**src/rtl/mem_bus_arbiter.sv**
```systemverilog
// Two-requester arbiter onto a multiplexed 8-bit external bus. Each transaction is
// an address-high latch, an address-low latch, then one or two write bytes or two read bytes.
module mem_bus_arbiter #(
   parameter bit          FIXED_PRIO = 1'b0,
   parameter int unsigned RD_WAIT    = 0
) (
   input  logic        clk,
   input  logic        rst_n,
   input  logic        ena,
   input  logic        r0_rreq,
   input  logic [15:1] r0_raddr,
   output logic [15:0] r0_rdata,
   output logic        r0_rdone,
   input  logic [15:1] r0_waddr,
   input  logic [1:0]  r0_wmask,
   input  logic [15:0] r0_wdata,
   output logic        r0_wdone,
   input  logic        r1_rreq,
   input  logic [15:1] r1_raddr,
   output logic [15:0] r1_rdata,
   output logic        r1_rdone,
   input  logic [15:1] r1_waddr,
   input  logic [1:0]  r1_wmask,
   input  logic [15:0] r1_wdata,
   output logic        r1_wdone,
   output logic [7:0]  bus_out,
   input  logic [7:0]  bus_in,
   output logic        latch_hi,
   output logic        latch_lo,
   output logic        wr,
   output logic        ind,
   output logic [1:0]  gnt
);

   typedef enum logic [3:0] {IDLE, AHI, ALO, WB0, WB1, RWAIT, RB0, RB1, DONE} state_t;

   localparam logic [2:0] WAIT_M1 = (RD_WAIT > 0) ? 3'(RD_WAIT - 1) : 3'd0;

   state_t      state_q;
   logic        sel_q, last_q, op_wr_q;
   logic [15:1] addr_q;
   logic [1:0]  mask_q;
   logic [15:0] wdata_q, rdata_q;
   logic [2:0]  wait_q;
   logic [7:0]  bus_out_q;
   logic        latch_hi_q, latch_lo_q, wr_q, ind_q;
   logic [1:0]  gnt_q;
   logic [3:0]  done_q;  // {r1_wdone, r1_rdone, r0_wdone, r0_rdone}

   logic        r0_req, r1_req, sel_d, op_wr_d;
   logic [15:1] addr_d;
   logic [1:0]  mask_d;
   logic [15:0] wdata_d;

   assign r0_req = r0_rreq | (|r0_wmask);
   assign r1_req = r1_rreq | (|r1_wmask);

   // Round-robin favours whichever requester did not finish the previous transaction.
   always_comb begin
      sel_d = r1_req;
      if (r0_req && r1_req) sel_d = FIXED_PRIO ? 1'b0 : ~last_q;
      if (sel_d) begin
         op_wr_d = |r1_wmask;
         addr_d  = op_wr_d ? r1_waddr : r1_raddr;
         mask_d  = r1_wmask;
         wdata_d = r1_wdata;
      end else begin
         op_wr_d = |r0_wmask;
         addr_d  = op_wr_d ? r0_waddr : r0_raddr;
         mask_d  = r0_wmask;
         wdata_d = r0_wdata;
      end
   end

   function automatic logic [3:0] done_vec(input logic sel, input logic is_wr);
      return 4'b0001 << {sel, is_wr};
   endfunction

   always_ff @(posedge clk) begin
      if (!rst_n) begin
         state_q    <= IDLE;
         sel_q      <= 1'b0;
         last_q     <= 1'b1;
         op_wr_q    <= 1'b0;
         addr_q     <= '0;
         mask_q     <= '0;
         wdata_q    <= '0;
         rdata_q    <= '0;
         wait_q     <= '0;
         bus_out_q  <= '0;
         latch_hi_q <= 1'b0;
         latch_lo_q <= 1'b0;
         wr_q       <= 1'b0;
         ind_q      <= 1'b0;
         gnt_q      <= '0;
         done_q     <= '0;
      end else if (ena) begin
         // NOTE: strobes and done default low here, so each lasts exactly one enabled cycle.
         bus_out_q  <= '0;
         latch_hi_q <= 1'b0;
         latch_lo_q <= 1'b0;
         wr_q       <= 1'b0;
         ind_q      <= 1'b0;
         done_q     <= '0;
         case (state_q)
            IDLE: if (r0_req || r1_req) begin
               state_q    <= AHI;
               sel_q      <= sel_d;
               op_wr_q    <= op_wr_d;
               addr_q     <= addr_d;
               mask_q     <= mask_d;
               wdata_q    <= wdata_d;
               gnt_q      <= sel_d ? 2'b10 : 2'b01;
               bus_out_q  <= addr_d[15:8];
               latch_hi_q <= 1'b1;
            end
            AHI: begin
               state_q    <= ALO;
               bus_out_q  <= {addr_q[7:1], 1'b0};
               latch_lo_q <= 1'b1;
               ind_q      <= op_wr_q & ~mask_q[0];
            end
            ALO: begin
               if (op_wr_q) begin
                  state_q   <= WB0;
                  bus_out_q <= mask_q[0] ? wdata_q[7:0] : wdata_q[15:8];
                  wr_q      <= 1'b1;
               end else if (RD_WAIT > 0) begin
                  state_q <= RWAIT;
                  wait_q  <= WAIT_M1;
               end else begin
                  state_q <= RB0;
               end
            end
            WB0: begin
               if (mask_q == 2'b11) begin
                  state_q   <= WB1;
                  bus_out_q <= wdata_q[15:8];
                  wr_q      <= 1'b1;
                  ind_q     <= 1'b1;
               end else begin
                  state_q <= DONE;
                  done_q  <= done_vec(sel_q, op_wr_q);
               end
            end
            WB1: begin
               state_q <= DONE;
               done_q  <= done_vec(sel_q, op_wr_q);
            end
            RWAIT: begin
               if (wait_q == 3'd0) state_q <= RB0;
               else                wait_q  <= wait_q - 3'd1;
            end
            RB0: begin
               state_q      <= RB1;
               rdata_q[7:0] <= bus_in;
               ind_q        <= 1'b1;
            end
            RB1: begin
               state_q       <= DONE;
               rdata_q[15:8] <= bus_in;
               done_q        <= done_vec(sel_q, op_wr_q);
            end
            DONE: begin
               state_q <= IDLE;
               gnt_q   <= '0;
               last_q  <= sel_q;
            end
            default: state_q <= IDLE;
         endcase
      end
   end

   assign r0_rdata = rdata_q;
   assign r1_rdata = rdata_q;
   assign r0_rdone = done_q[0];
   assign r0_wdone = done_q[1];
   assign r1_rdone = done_q[2];
   assign r1_wdone = done_q[3];
   assign bus_out  = bus_out_q;
   assign latch_hi = latch_hi_q;
   assign latch_lo = latch_lo_q;
   assign wr       = wr_q;
   assign ind      = ind_q;
   assign gnt      = gnt_q;

endmodule

```
**config.mk**
```make
export PLATFORM = asap7
export DESIGN_NAME = mem_bus_arbiter
export DESIGN_NICKNAME = d
export VERILOG_FILES = /design/src/rtl/mem_bus_arbiter.sv
export SDC_FILE = /design/constraint.sdc
export NUM_CORES = 1
export LEC_CHECK = 0
export ABC_CLOCK_PERIOD_IN_PS = 1140
export CAP_MARGIN = 5
export CORE_ASPECT_RATIO = 1.1
export CORE_MARGIN = 1.5
export CORE_UTILIZATION = 37
export CORNER = WC
export DETAILED_ROUTE_END_ITERATION = 6
export DONT_BUFFER_PORTS = 1
export GPL_TIMING_DRIVEN = 0
export PLACE_DENSITY_LB_ADDON = 0.08
export SLEW_MARGIN = 20
export SYNTH_ARGS = -nofsm -noshare
export SYNTH_HDL_FRONTEND = slang
export SYNTH_SLANG_ARGS = --single-unit
```
**constraint.sdc**
```tcl
# times in ps, capacitances in fF
create_clock -name clk -period 1140 [get_ports clk]
set_input_delay 114 -clock clk [delete_from_list [all_inputs] [get_ports clk]]
set_output_delay 114 -clock clk [all_outputs]
set_load 3 [all_outputs]
```
## Word level (Yosys, flattened, before mapping)

Index checks and enable logic that the tools add are counted.

| word-level totals | value |
|---|---|
| output and inout bits | 50 |
| register bits after elaboration | 69 |
| input bits | 109 |
| logic and storage cells | 80 |

| cells by class | value |
|---|---|
| equality and inequality tests | 11 |
| shift operators | 1 |
| bitwise logic cells | 6 |
| mux-type cells | 29 |
| add/subtract/negate cells | 1 |
| reductions and logical operators | 15 |

Operator list:

| cell | number |
|---|---|
| $mux 15 | 3 |
| $mux 8 | 4 |
| $pmux 8 s4 | 1 |
| $pmux 4 s7 | 1 |
| $eq 4x3->1 const B | 4 |
| $mux 16 | 1 |
| $mux 4 | 4 |
| $reduce_and 3->1 | 4 |
| $eq 4x2->1 const B | 2 |
| $pmux 4 s2 | 1 |
| $mux 1 | 7 |
| $mux 2 | 3 |
| $reduce_and 2->1 | 3 |
| $reduce_or 2->1 | 3 |
| $eq 4x1->1 const B | 1 |
| $eq 4x4->1 const B | 1 |
| $logic_not 4->1 | 1 |
| $ne 2x2->1 const B | 2 |
| $pmux 2 s2 | 1 |
| $shl 1x2->4 const A | 1 |
| $logic_not 3->1 | 1 |
| $mux 3 | 1 |
| $not 1->1 | 3 |
| $pmux 1 s3 | 1 |
| other kinds (8) | 9 |

## Depth between registers and ports, before layout

Gate-level depths: netlist (run 1).

| depth | value |
|---|---|
| depth in word-level cells | 7 |
| depth in mapped cells | 8 |
| gate-level depth less buffers | 5 |

## Worst setup path before layout (run 1)

OpenSTA, ideal clock, no wires.

| path | value |
|---|---|
| path kind | input -> register |
| from | input port r1_rreq |
| to | register wdata_q[10] |
| slack | 730.0 ps |
| data required time | 1111.7 ps |
| cell stages on the path | 7 |
| data arrival time | 381.6 ps |
| library setup time | 28.3 ps |
| buffers on the path | 3 |
| cell sequence | OR3x1 > BUFx3 > OAI21x1 > BUFx6f > BUFx2 > AO21x1 > OA21x2 |

| on the way | value |
|---|---|
| longest elaborated chain between the ends | 4 |
| elaborated cells between the ends (all ways) | 6 |
| classes of those cells | mux (2); bitwise (1); reduce/logical (3) |

RTL lines:

| what | line | text |
|---|---|---|
| start: declaration | 18 | `input logic r1_rreq,` |
| $or 1x1->1 * | 56 | `assign r1_req = r1_rreq \| (\|r1_wmask);` |
| $logic_and 1x1->1 | 61 | `if (r0_req && r1_req) sel_d = FIXED_PRIO ? 1'b0 : ~last_q;` |
| $mux 1 | 61 |  |
| $mux 16 | 62 | `if (sel_d) begin` |
| end signal: assignment | 112 | `wdata_q <= wdata_d;` |
| end: declaration | 43 | `logic [15:0] wdata_q, rdata_q;` |

Every way passes the cells marked *; elsewhere a longest branch is shown, timed or not.
A chain may end at the register's enable or synchronous reset.

## Worst setup path in the final report (run 1)

| path | value |
|---|---|
| from | register state_q[1] |
| to | register bus_out_q[7], in the netlist bus_out[7] |

| on the way | value |
|---|---|
| longest elaborated chain between the ends | 2 |
| elaborated cells between the ends (all ways) | 5 |
| classes of those cells | eq/ne (3); mux (1); reduce/logical (1) |

RTL lines:

| what | line | text |
|---|---|---|
| start: declaration | 39 | `state_t state_q;` |
| start signal: assignment | 81 | `state_q <= IDLE;` |
| start signal: assignment | 107 | `state_q <= AHI;` |
| start signal: assignment | 118 | `state_q <= ALO;` |
| $eq 4x2->1, or another cell as far along | 105 | `case (state_q)` |
| $pmux 8 s4 * | 105 |  |
| end signal: assignment | 114 | `bus_out_q <= addr_d[15:8];` |
| end signal: assignment | 119 | `bus_out_q <= {addr_q[7:1], 1'b0};` |
| end signal: assignment | 126 | `bus_out_q <= mask_q[0] ? wdata_q[7:0] : wdata_q[15:8];` |
| end: declaration | 45 | `logic [7:0] bus_out_q;` |

Marked as above.

==> impl_metrics.py, run 1 <==
metrics = {
    "power_and_ir_drop": {
        "cellLeakagePower_nw": 891.5,
        "p_per_area_nw_per_um2": 2157,
        "peakVddDrop_v": 0.0005781,
    },
    "clocking": {
        "postCtsSetupBuffers": 0,
        "cts_resized": 0,
        "clock_sinks": 69,
        "cts_root_buf": "BUFx4",
        "htree_levels": 3,
        "clockBufferDepth": 2,
        "clk_pin_slew_worst_paths_ps": 36,
        "cts-buffers-inserted": 9,
        "cts-hold-fix-buffers": 0,
        "tritoncts": "built",
        "insertion_delay_ps": 93,
    },
    "timing": {
        "fin_skew_ps": 6.857,
        "period_needed_ps": 428.8,
        "timing.final.hold_violations": 0,
        "setup_viol": 0,
        "period_share_pct": 37.62,
        "fmax_mhz": 2332,
        "relSlewSlack_pct": 48.77,
        "rsz0062_at_grt": "no",
        "tns_ps": 0,
        "worst_slew_pin_slew_ps": 163.9,
        "timing.final.max_slew_violations": 0,
    },
    "synth": {
        "async_flop_share_pct": 0,
        "ys_ff_latch": 69,
        "netlist_instances": 522,
        "synth_area_leaders": "DFFHQNx1 33%, OA21x2 9.6%, AND2x2 7.7%",
        "syn_nets": 631,
        "synthMostInstantiatedCell": "DFFHQNx1",
        "yosys_warnings": 1,
        "netlist_top_cells_count": "69 x DFFHQNx1, 63 x BUFx2, 60 x INVx1, 58 x OA21x2, 54 x AND2x2",
        "yosysTopAreaCell": "DFFHQNx1",
        "synthesis.area_um2": 61.44,
        "synth_top_cell_area_share_pct": 32.75,
        "yosysUniqueCellTypes": 34,
        "synth_ff_type": "DFFHQNx1",
        "ys_seq_area_share_pct": 32.75,
        "syn_avg_cell_area_um2": 0.1177,
    },
    "worst_setup_path": {
        "cp-start-kind": "flop",
        "ff2ff_setup_slack_ps": 711,
        "required_ps": 1212,
        "path_class": "flop to flop",
        "cp_max_fo": 10,
        "endpoint": "bus_out[7]",
        "cp.arrival_ps": 501,
        "r2r_start": "state_q[1]",
        "crit_path_start": "state_q[1]",
        "cp-end-kind": "flop",
        "r2r_cells": 7,
        "r2r_end": "bus_out[7]",
    },
    "drt": {
        "wl_m3_um": 666,
        "dr_total_vias": 4492,
        "routed-wl-m4_um": 197,
        "avgViaCountPerCell": 7.063,
        "drt_iter0_markers": 127,
        "final_antenna_net_count": 0,
        "drt-m2-wl_um": 627,
        "finalWirelength_mm": 1.558,
        "drc": 0,
        "dr.pass1.iters": 4,
        "avgRoutedWirePerCell_um": 2.450,
    },
    "worst_hold_path": {
        "hp-class": "primary input to flop",
    },
    "place": {
        "hpwlAfterDp_mm": 1.266,
        "io_buffers": 0,
        "place.gp.congestion": 0.5712,
        "dpl_cell_area_um2": 64.30,
    },
    "job": {
        "maxCapViolCount": 0,
    },
    "die": {
        "die_h_um": 16.52,
        "rows": 49,
        "dieWidth_um": 15.29,
        "dieArea_um2": 252.4,
        "initial_core_util_pct": 37.89,
        "core_area_um2": 162.2,
        "ios": 159,
    },
    "global_route": {
        "grt_usage_pct": 7.436,
        "grt_pass1_wl_mm": 2.310,
        "grt_pass1_vias": 4173,
        "grt_start_max_net_pins": 12,
        "grt_remaining_overflow": 0,
    },
    "layout": {
        "antenna_cells": 0,
        "drive_gt1_share_pct": 49.81,
        "syn2layout_area_growth_pct": 8.069,
        "design.final.nets": 642,
        "fin_area_um2": 66.40,
    },
    "outcome": {
        "status": "complete, no violations",
    },
}
-- worst max-delay path, cell delays in order (launching register included) --
cell and delay (ps):
DFFHQNx1 85, BUFx6f 39, INVx1 34, AND5x1 81, AO21x2 61, AO221x1 47
AO32x1 35, BUFx2 26
-- sequential cells by signal, summed over array words and instances (netlist names), 2 cells and up --
register	flops
mask_q	2
state_q	4
wait_q	3
gnt	2
addr_q	7
bus_out	8
done_q	4
wdata_q	16
r0_rdata	16
-- report_power, final --
group | internal (mW) | switching (mW) | leakage (nW)
combinational | 0.0167 | 0.0154 | 668
clock | 0.0265 | 0.0199 | 38.1
sequential | 0.0617 | 0.00203 | 185
-- kinds of logic after synthesis --
| family | after synthesis | share of synthesized area, % |
|---|---|---|
| buf+inv | 146 | 15.64 |
| simple gates | 126 | 19.44 |
| compound gates | 180 | 31.92 |
| flops | 69 | 32.75 |
| xor+xnor | 1 | 0.2610 |
-- layout make-up --
cell class / instances / area (um^2)
multi-input combinational: 307 / 31.71
inverter: 62 / 2.741
clock buffer: 15 / 2.027
sequential: 69 / 20.12
buffer: 84 / 6.867
fill: 840 / 95.78
clock inverter: 1 / 0.07290
tap: 98 / 2.858
-- cell usage in the layout (no fill, tap or decap), types with 6 or more instances in the layout --
| master | synthesis | routed |
|---|---|---|
| AOI21x1 | 8 | 8 |
| INVx1 | 60 | 60 |
| BUFx3 | 12 | 12 |
| BUFx4 | 0 | 9 |
| NAND2x1 | 20 | 20 |
| AND2x2 | 54 | 54 |
| OA21x2 | 58 | 58 |
| BUFx2 | 63 | 65 |
| OA211x2 | 39 | 39 |
| AO221x1 | 18 | 18 |
| BUFx6f | 6 | 6 |
| AND3x1 | 6 | 6 |
| OR3x1 | 10 | 10 |
| NOR2x1 | 9 | 9 |
| OAI21x1 | 9 | 9 |
| AO21x1 | 41 | 41 |
| DFFHQNx1 | 69 | 69 |
-- stage by stage --
stage	util [%]	setup WS, ps	hold WS, ps	cells	power (mW)
finish	40.94	711.2	57.48	636	0.1432
CTS	40.94	716.3	55.94	636	0.1442
floorplan	-	730.0	80.18	522	0.09488
global route	40.94	701.1	49.83	636	0.1477
detailed placement	39.65	691.7	83.00	620	0.09905
global placement	39.65	695.2	83.41	620	0.09891
-- per-layer routing --
layer	GRT usage, %	vias to the layer above	part of all wire (%)
M1	-	1769	-
M2	16.15	2366	40
M3	13.50	287	43
M4	4.228	70	13
M5	2.713	0	4.2
M6	0	0	0
M7	0	-	0
-- worst min path at each step --
stage,from,end,slack [ps],cells after the start
CTS,r0_wdata[1],wdata_q[1],56,2
detailed placement,wait_q[2],wait_q[2],83,1
finish,r0_wdata[2],wdata_q[2],57,2
global placement,wait_q[2],wait_q[2],83,1
floorplan,wait_q[2],wait_q[2],80,1
global route,r0_wdata[1],wdata_q[1],50,2
Power figures use the tool's default switching activity.
==> run 2, diff against run 1 <==
--- a/config.mk
+++ b/config.mk
@@ -5,7 +5,7 @@
 export SDC_FILE = /design/constraint.sdc
 export NUM_CORES = 1
 export LEC_CHECK = 0
-export ABC_CLOCK_PERIOD_IN_PS = 1140
+export ABC_CLOCK_PERIOD_IN_PS = 360
 export CAP_MARGIN = 5
 export CORE_ASPECT_RATIO = 1.1
 export CORE_MARGIN = 1.5
==> constraint.sdc (replaced) <==
# times in ps, capacitances in fF
create_clock -name clk -period 360 [get_ports clk]
set_input_delay 36 -clock clk [delete_from_list [all_inputs] [get_ports clk]]
set_output_delay 36 -clock clk [all_outputs]
set_load 3 [all_outputs]
==> impl_metrics.py, run 2 (synthesis gave the netlist of run 1 again) <==
metrics = {
    "outcome": {
        "status": "finished with violations",
        "violations": "negative setup slack",
    },
    "worst_setup_path": {
        "slowest_delay_ps": 84,
        "crit_top_cell": "BUFx6f",
        "cp-start-kind": "flop",
        "cp_max_fo": 6,
        "required_ps": 447,
        "r2r_cells": 7,
        "r2r_end": "addr_q[2]",
        "endpoint": "addr_q[2]",
        "crit_chain": "BUFx6f, AND4x2, BUFx6f, NAND3x2, BUFx3, OR3x1, OA211x2",
        "cp-end-kind": "flop",
        "crit_path_start": "state_q[2]",
        "path_class": "flop to flop",
        "r2r_start": "state_q[2]",
        "ff2ff_setup_slack_ps": -27,
        "slowest_stage": "DFFHQNx1",
        "cp.arrival_ps": 475,
    },
    "global_route": {
        "grt_usage_pct": 7.917,
        "grt_pass1_vias": 4573,
        "grt_pass1_wl_mm": 2.456,
        "grt_start_max_net_pins": 12,
        "grt_remaining_overflow": 0,
    },
    "layout": {
        "antenna_cells": 0,
        "drive_gt1_share_pct": 56.34,
        "layout_commonest_cell": "BUFx2",
        "layout_common_cells": "86 x BUFx2, 69 x DFFHQNx1, 58 x OA21x2",
        "syn2layout_area_growth_pct": 20.03,
        "fin_area_um2": 73.75,
        "design.final.nets": 688,
    },
    "die": {
        "rows": 49,
        "dieWidth_um": 15.29,
        "initial_core_util_pct": 37.89,
        "dieArea_um2": 252.4,
        "die_h_um": 16.52,
        "core_area_um2": 162.2,
        "ios": 159,
    },
    "drt": {
        "avgViaCountPerCell": 6.874,
        "drt-m2-wl_um": 671,
        "final_antenna_net_count": 0,
        "drt_iter0_markers": 84,
        "wl_m3_um": 723,
        "dr.pass1.iters": 4,
        "finalWirelength_mm": 1.661,
        "drc": 0,
        "avgRoutedWirePerCell_um": 2.435,
        "routed-wl-m4_um": 190,
        "dr_total_vias": 4688,
    },
    "timing": {
        "relSlewSlack_pct": 48.39,
        "fin_skew_ps": 5.640,
        "worst_slew_pin_slew_ps": 165.1,
        "fmax_mhz": 2581,
        "fin_worst_hold_slack_ps": 5.338,
        "timing.final.max_slew_violations": 0,
        "setup_viol": 56,
        "setup_slack_ps": -27.43,
        "period_needed_ps": 387.4,
        "period_share_pct": 107.6,
        "timing.final.hold_violations": 0,
        "rsz0062_at_grt": "yes",
    },
    "clocking": {
        "htree_levels": 3,
        "clock_sinks": 69,
        "clk_pin_slew_worst_paths_ps": 34,
        "insertion_delay_ps": 91,
        "cts-buffers-inserted": 9,
        "cts_root_buf": "BUFx4",
        "tritoncts": "built",
        "clockBufferDepth": 2,
    },
    "place": {
        "pre_cts_ws_ps": -46.92,
        "io_buffers": 0,
        "place.gp.congestion": 0.5712,
        "hpwlAfterDp_mm": 1.271,
        "dpl_cell_area_um2": 64.98,
    },
    "power_and_ir_drop": {
        "peakVddDrop_v": 0.001483,
        "p_total_mw": 0.4536,
        "p_per_area_nw_per_um2": 6151,
        "cellLeakagePower_nw": 1044,
    },
    "job": {
        "maxCapViolCount": 0,
    },
    "worst_hold_path": {
        "hp-class": "primary input to flop",
    },
}
run 2: critical path: cells and delay by family (launching register included):
| kind | cells | cell delay [ps] |
|---|---|---|
| AND/OR/NAND/NOR | 3 | 136 |
| buffers and inverters | 3 | 107 |
| flip-flops | 1 | 84 |
| AO/OA/AOI/OAI | 1 | 54 |
run 2: metal layers:
layer  global-route usage [%]  vias up  share of wire (%)
M2                      17.47     2454                 40
M3                      14.57      308                 44
M7                          0        -                  0
M6                          0        0                  0
M5                      2.976        0                4.5
M4                      3.866       66                 11
M1                          -     1860                  -
run 2: worst min path at each step:
stage / start / slack, ps / end / cells after the start
2_1_floorplan: wait_q[2] / 80 / wait_q[2] / 1
3_3_place_gp: r0_wdata[2] / 82 / wdata_q[2] / 2
3_5_place_dp: r0_wdata[1] / 82 / wdata_q[1] / 2
4_1_cts: ena / 2 / op_wr_q / 2
5_1_grt: r1_wdata[1] / 0.09 / wdata_q[1] / 3
6_report: r1_wdata[1] / 5 / wdata_q[1] / 3
run 2: cell type report:
type | instances | area [um^2]
Fill cell | 842 | 88.43
Multi-Input combinational cell | 307 | 33.10
Sequential cell | 69 | 20.12
Clock inverter | 2 | 0.1458
Timing Repair Buffer | 79 | 7.727
Clock buffer | 14 | 1.633
Inverter | 62 | 2.916
Buffer | 51 | 5.249
Tap cell | 98 | 2.858
run 2: stage by stage:
stage	util (%)	TNS [ps]	cells
floorplan	-	-386.0	522
global placement	40.07	-1487	620
detailed placement	40.07	-1557	620
CTS	44.44	-1138	680
global route	45.47	-1294	682
finish	45.47	-696.6	682
run 2: repair_timing:
item / in CTS / in global routing
hold buffers: 41 / 2
setup buffers: 26 / 5
setup endpoints to repair: 59 / 62
resized for setup: 40 / 27
gates cloned: 3 / 2
pin swaps: 43 / 28
endpoints found under the hold margin: 41 / 2
run 2: power breakdown:
part	internal, mW	switching (mW)	total (mW)
logic	0.0671	0.0551	0.123
clock network	0.0650	0.0639	0.129
registers	0.196	0.00600	0.202
total	0.328	0.125	0.454
==> run 3, diff against run 2 <==
--- a/config.mk
+++ b/config.mk
@@ -9,7 +9,7 @@
 export CAP_MARGIN = 5
 export CORE_ASPECT_RATIO = 1.1
 export CORE_MARGIN = 1.5
-export CORE_UTILIZATION = 37
+export CORE_UTILIZATION = 35
 export CORNER = WC
 export DETAILED_ROUTE_END_ITERATION = 6
 export DONT_BUFFER_PORTS = 1
==> impl_metrics.py, run 3 (synthesis gave the netlist of run 1 again) <==
metrics = {
    "outcome": {
        "status": "finished with violations",
        "violations": "negative setup slack",
    },
    "worst_setup_path": {
        "cp.arrival_ps": 480,
        "slowest_delay_ps": 83,
        "cp-end-kind": "flop",
        "path_class": "flop to flop",
        "slowest_stage": "DFFHQNx1",
        "cp-start-kind": "flop",
        "crit_chain": "BUFx6f, AND4x2, AND3x4, OR3x2, OR4x1, OA211x2",
        "required_ps": 450,
        "cp_max_fo": 6,
    },
    "die": {
        "initial_core_util_pct": 35.46,
        "core_area_um2": 173.3,
        "rows": 51,
        "ios": 159,
        "dieArea_um2": 264.1,
        "dieWidth_um": 15.63,
        "die_h_um": 16.90,
    },
    "power_and_ir_drop": {
        "p_per_area_nw_per_um2": 6534,
        "p_total_mw": 0.4862,
        "peakVddDrop_v": 0.001822,
        "cellLeakagePower_nw": 1049,
    },
    "timing": {
        "rsz0062_at_grt": "yes",
        "fin_skew_ps": 5.241,
        "setup_slack_ps": -30.40,
        "relSlewSlack_pct": 48.57,
        "period_share_pct": 108.4,
        "fmax_mhz": 2561,
        "timing.final.hold_violations": 0,
        "period_needed_ps": 390.4,
        "setup_viol": 62,
        "worst_slew_pin_slew_ps": 164.6,
        "fin_worst_hold_slack_ps": 5.043,
        "timing.final.max_slew_violations": 0,
    },
    "job": {
        "maxCapViolCount": 0,
    },
    "layout": {
        "post-route-util_pct": 42.94,
        "antenna_cells": 0,
        "drive_gt1_share_pct": 56.85,
        "layout_commonest_cell": "BUFx2",
        "layout_common_cells": "97 x BUFx2, 69 x DFFHQNx1, 58 x OA21x2",
        "layoutNonFillerInstCount": 693,
        "design.final.nets": 695,
        "syn2layout_area_growth_pct": 21.10,
    },
    "global_route": {
        "grt_pass1_vias": 4558,
        "grt_start_max_net_pins": 12,
        "grt_usage_pct": 7.377,
        "grt_pass1_wl_mm": 2.456,
        "grt_remaining_overflow": 0,
    },
    "worst_hold_path": {
        "hp-class": "primary input to flop",
    },
    "drt": {
        "routed-wl-m4_um": 195,
        "finalWirelength_mm": 1.646,
        "dr.pass1.iters": 4,
        "avgViaCountPerCell": 6.797,
        "drt_iter0_markers": 116,
        "dr_total_vias": 4710,
        "wl_m3_um": 725,
        "final_antenna_net_count": 0,
        "avgRoutedWirePerCell_um": 2.375,
        "drc": 0,
        "drt-m2-wl_um": 670,
    },
    "place": {
        "io_buffers": 0,
        "pre_cts_ws_ps": -52.23,
        "hpwlAfterDp_mm": 1.283,
        "place.gp.congestion": 0.5855,
        "dp_cells": 624,
    },
    "clocking": {
        "clockBufferDepth": 2,
        "cts-buffers-inserted": 9,
        "insertion_delay_ps": 90,
        "cts_root_buf": "BUFx4",
        "htree_levels": 3,
        "clock_sinks": 69,
        "tritoncts": "built",
        "clk_pin_slew_worst_paths_ps": 35,
    },
}
run 3: cell types whose count changed in the layout (fill, tap and decap cells not counted), sizes merged:
cell / before / now
INV: 64 / 62
BUF: 144 / 153
run 3: routing by layer:
metal	share of wire, %	global-route usage, %
M2	41	16.22
M3	44	13.94
M4	12	3.662
M5	3.3	2.283
M6	0	0
M7	0	0
run 3: per-stage QoR:
stage               setup TNS [ps]  cell area, um^2
global placement             -1624            65.10
floorplan                   -386.0            62.13
detailed placement           -1584            65.10
global route                 -1401            74.40
finish                      -913.9            74.40
CTS                          -1465            72.29
run 3: worst max-delay path: cells and delay by family (launching register included):
kind | cells | cell delay [ps]
flip-flops | 1 | 83
buffers and inverters | 1 | 37
AO/OA/AOI/OAI | 1 | 54
AND/OR/NAND/NOR | 4 | 213
run 3: power breakdown:
part	switching (mW)	leakage, nW	internal (mW)
Clock	0.0640	44.6	0.0998
Sequential	0.00603	185	0.195
Combinational	0.0545	819	0.0654
Total	0.125	1050	0.361
run 3: repair_timing:
action / 4_1_cts / 5_1_grt
endpoints found under the setup margin: 60 / 63
hold endpoints to repair: 40 / 14
hold buffers: 36 / 12
setup buffers: 24 / 8
cloned: 3 / 1
pin swaps: 32 / 42
gates resized for setup: 30 / 32
run 3: final timing paths:
path | from | endpoint | slack [ps] | cells after the start
worst max-delay path | state_q[1] | state_q[0] | -30 | 6
worst min-delay path | r1_wdata[13] | wdata_q[13] | 5 | 3
worst max register to register | state_q[1] | state_q[0] | -30 | 6
worst min register to register | wait_q[2] | wait_q[2] | 83 | 1
run 3: cell type report:
type / instances / area (um^2)
timing repair buffer: 84 / 7.698
inverter: 62 / 2.858
fill: 908 / 98.85
sequential: 69 / 20.12
tap: 102 / 2.974
multi-input combinational: 307 / 32.99
buffer: 53 / 5.380
clock buffer: 16 / 2.377
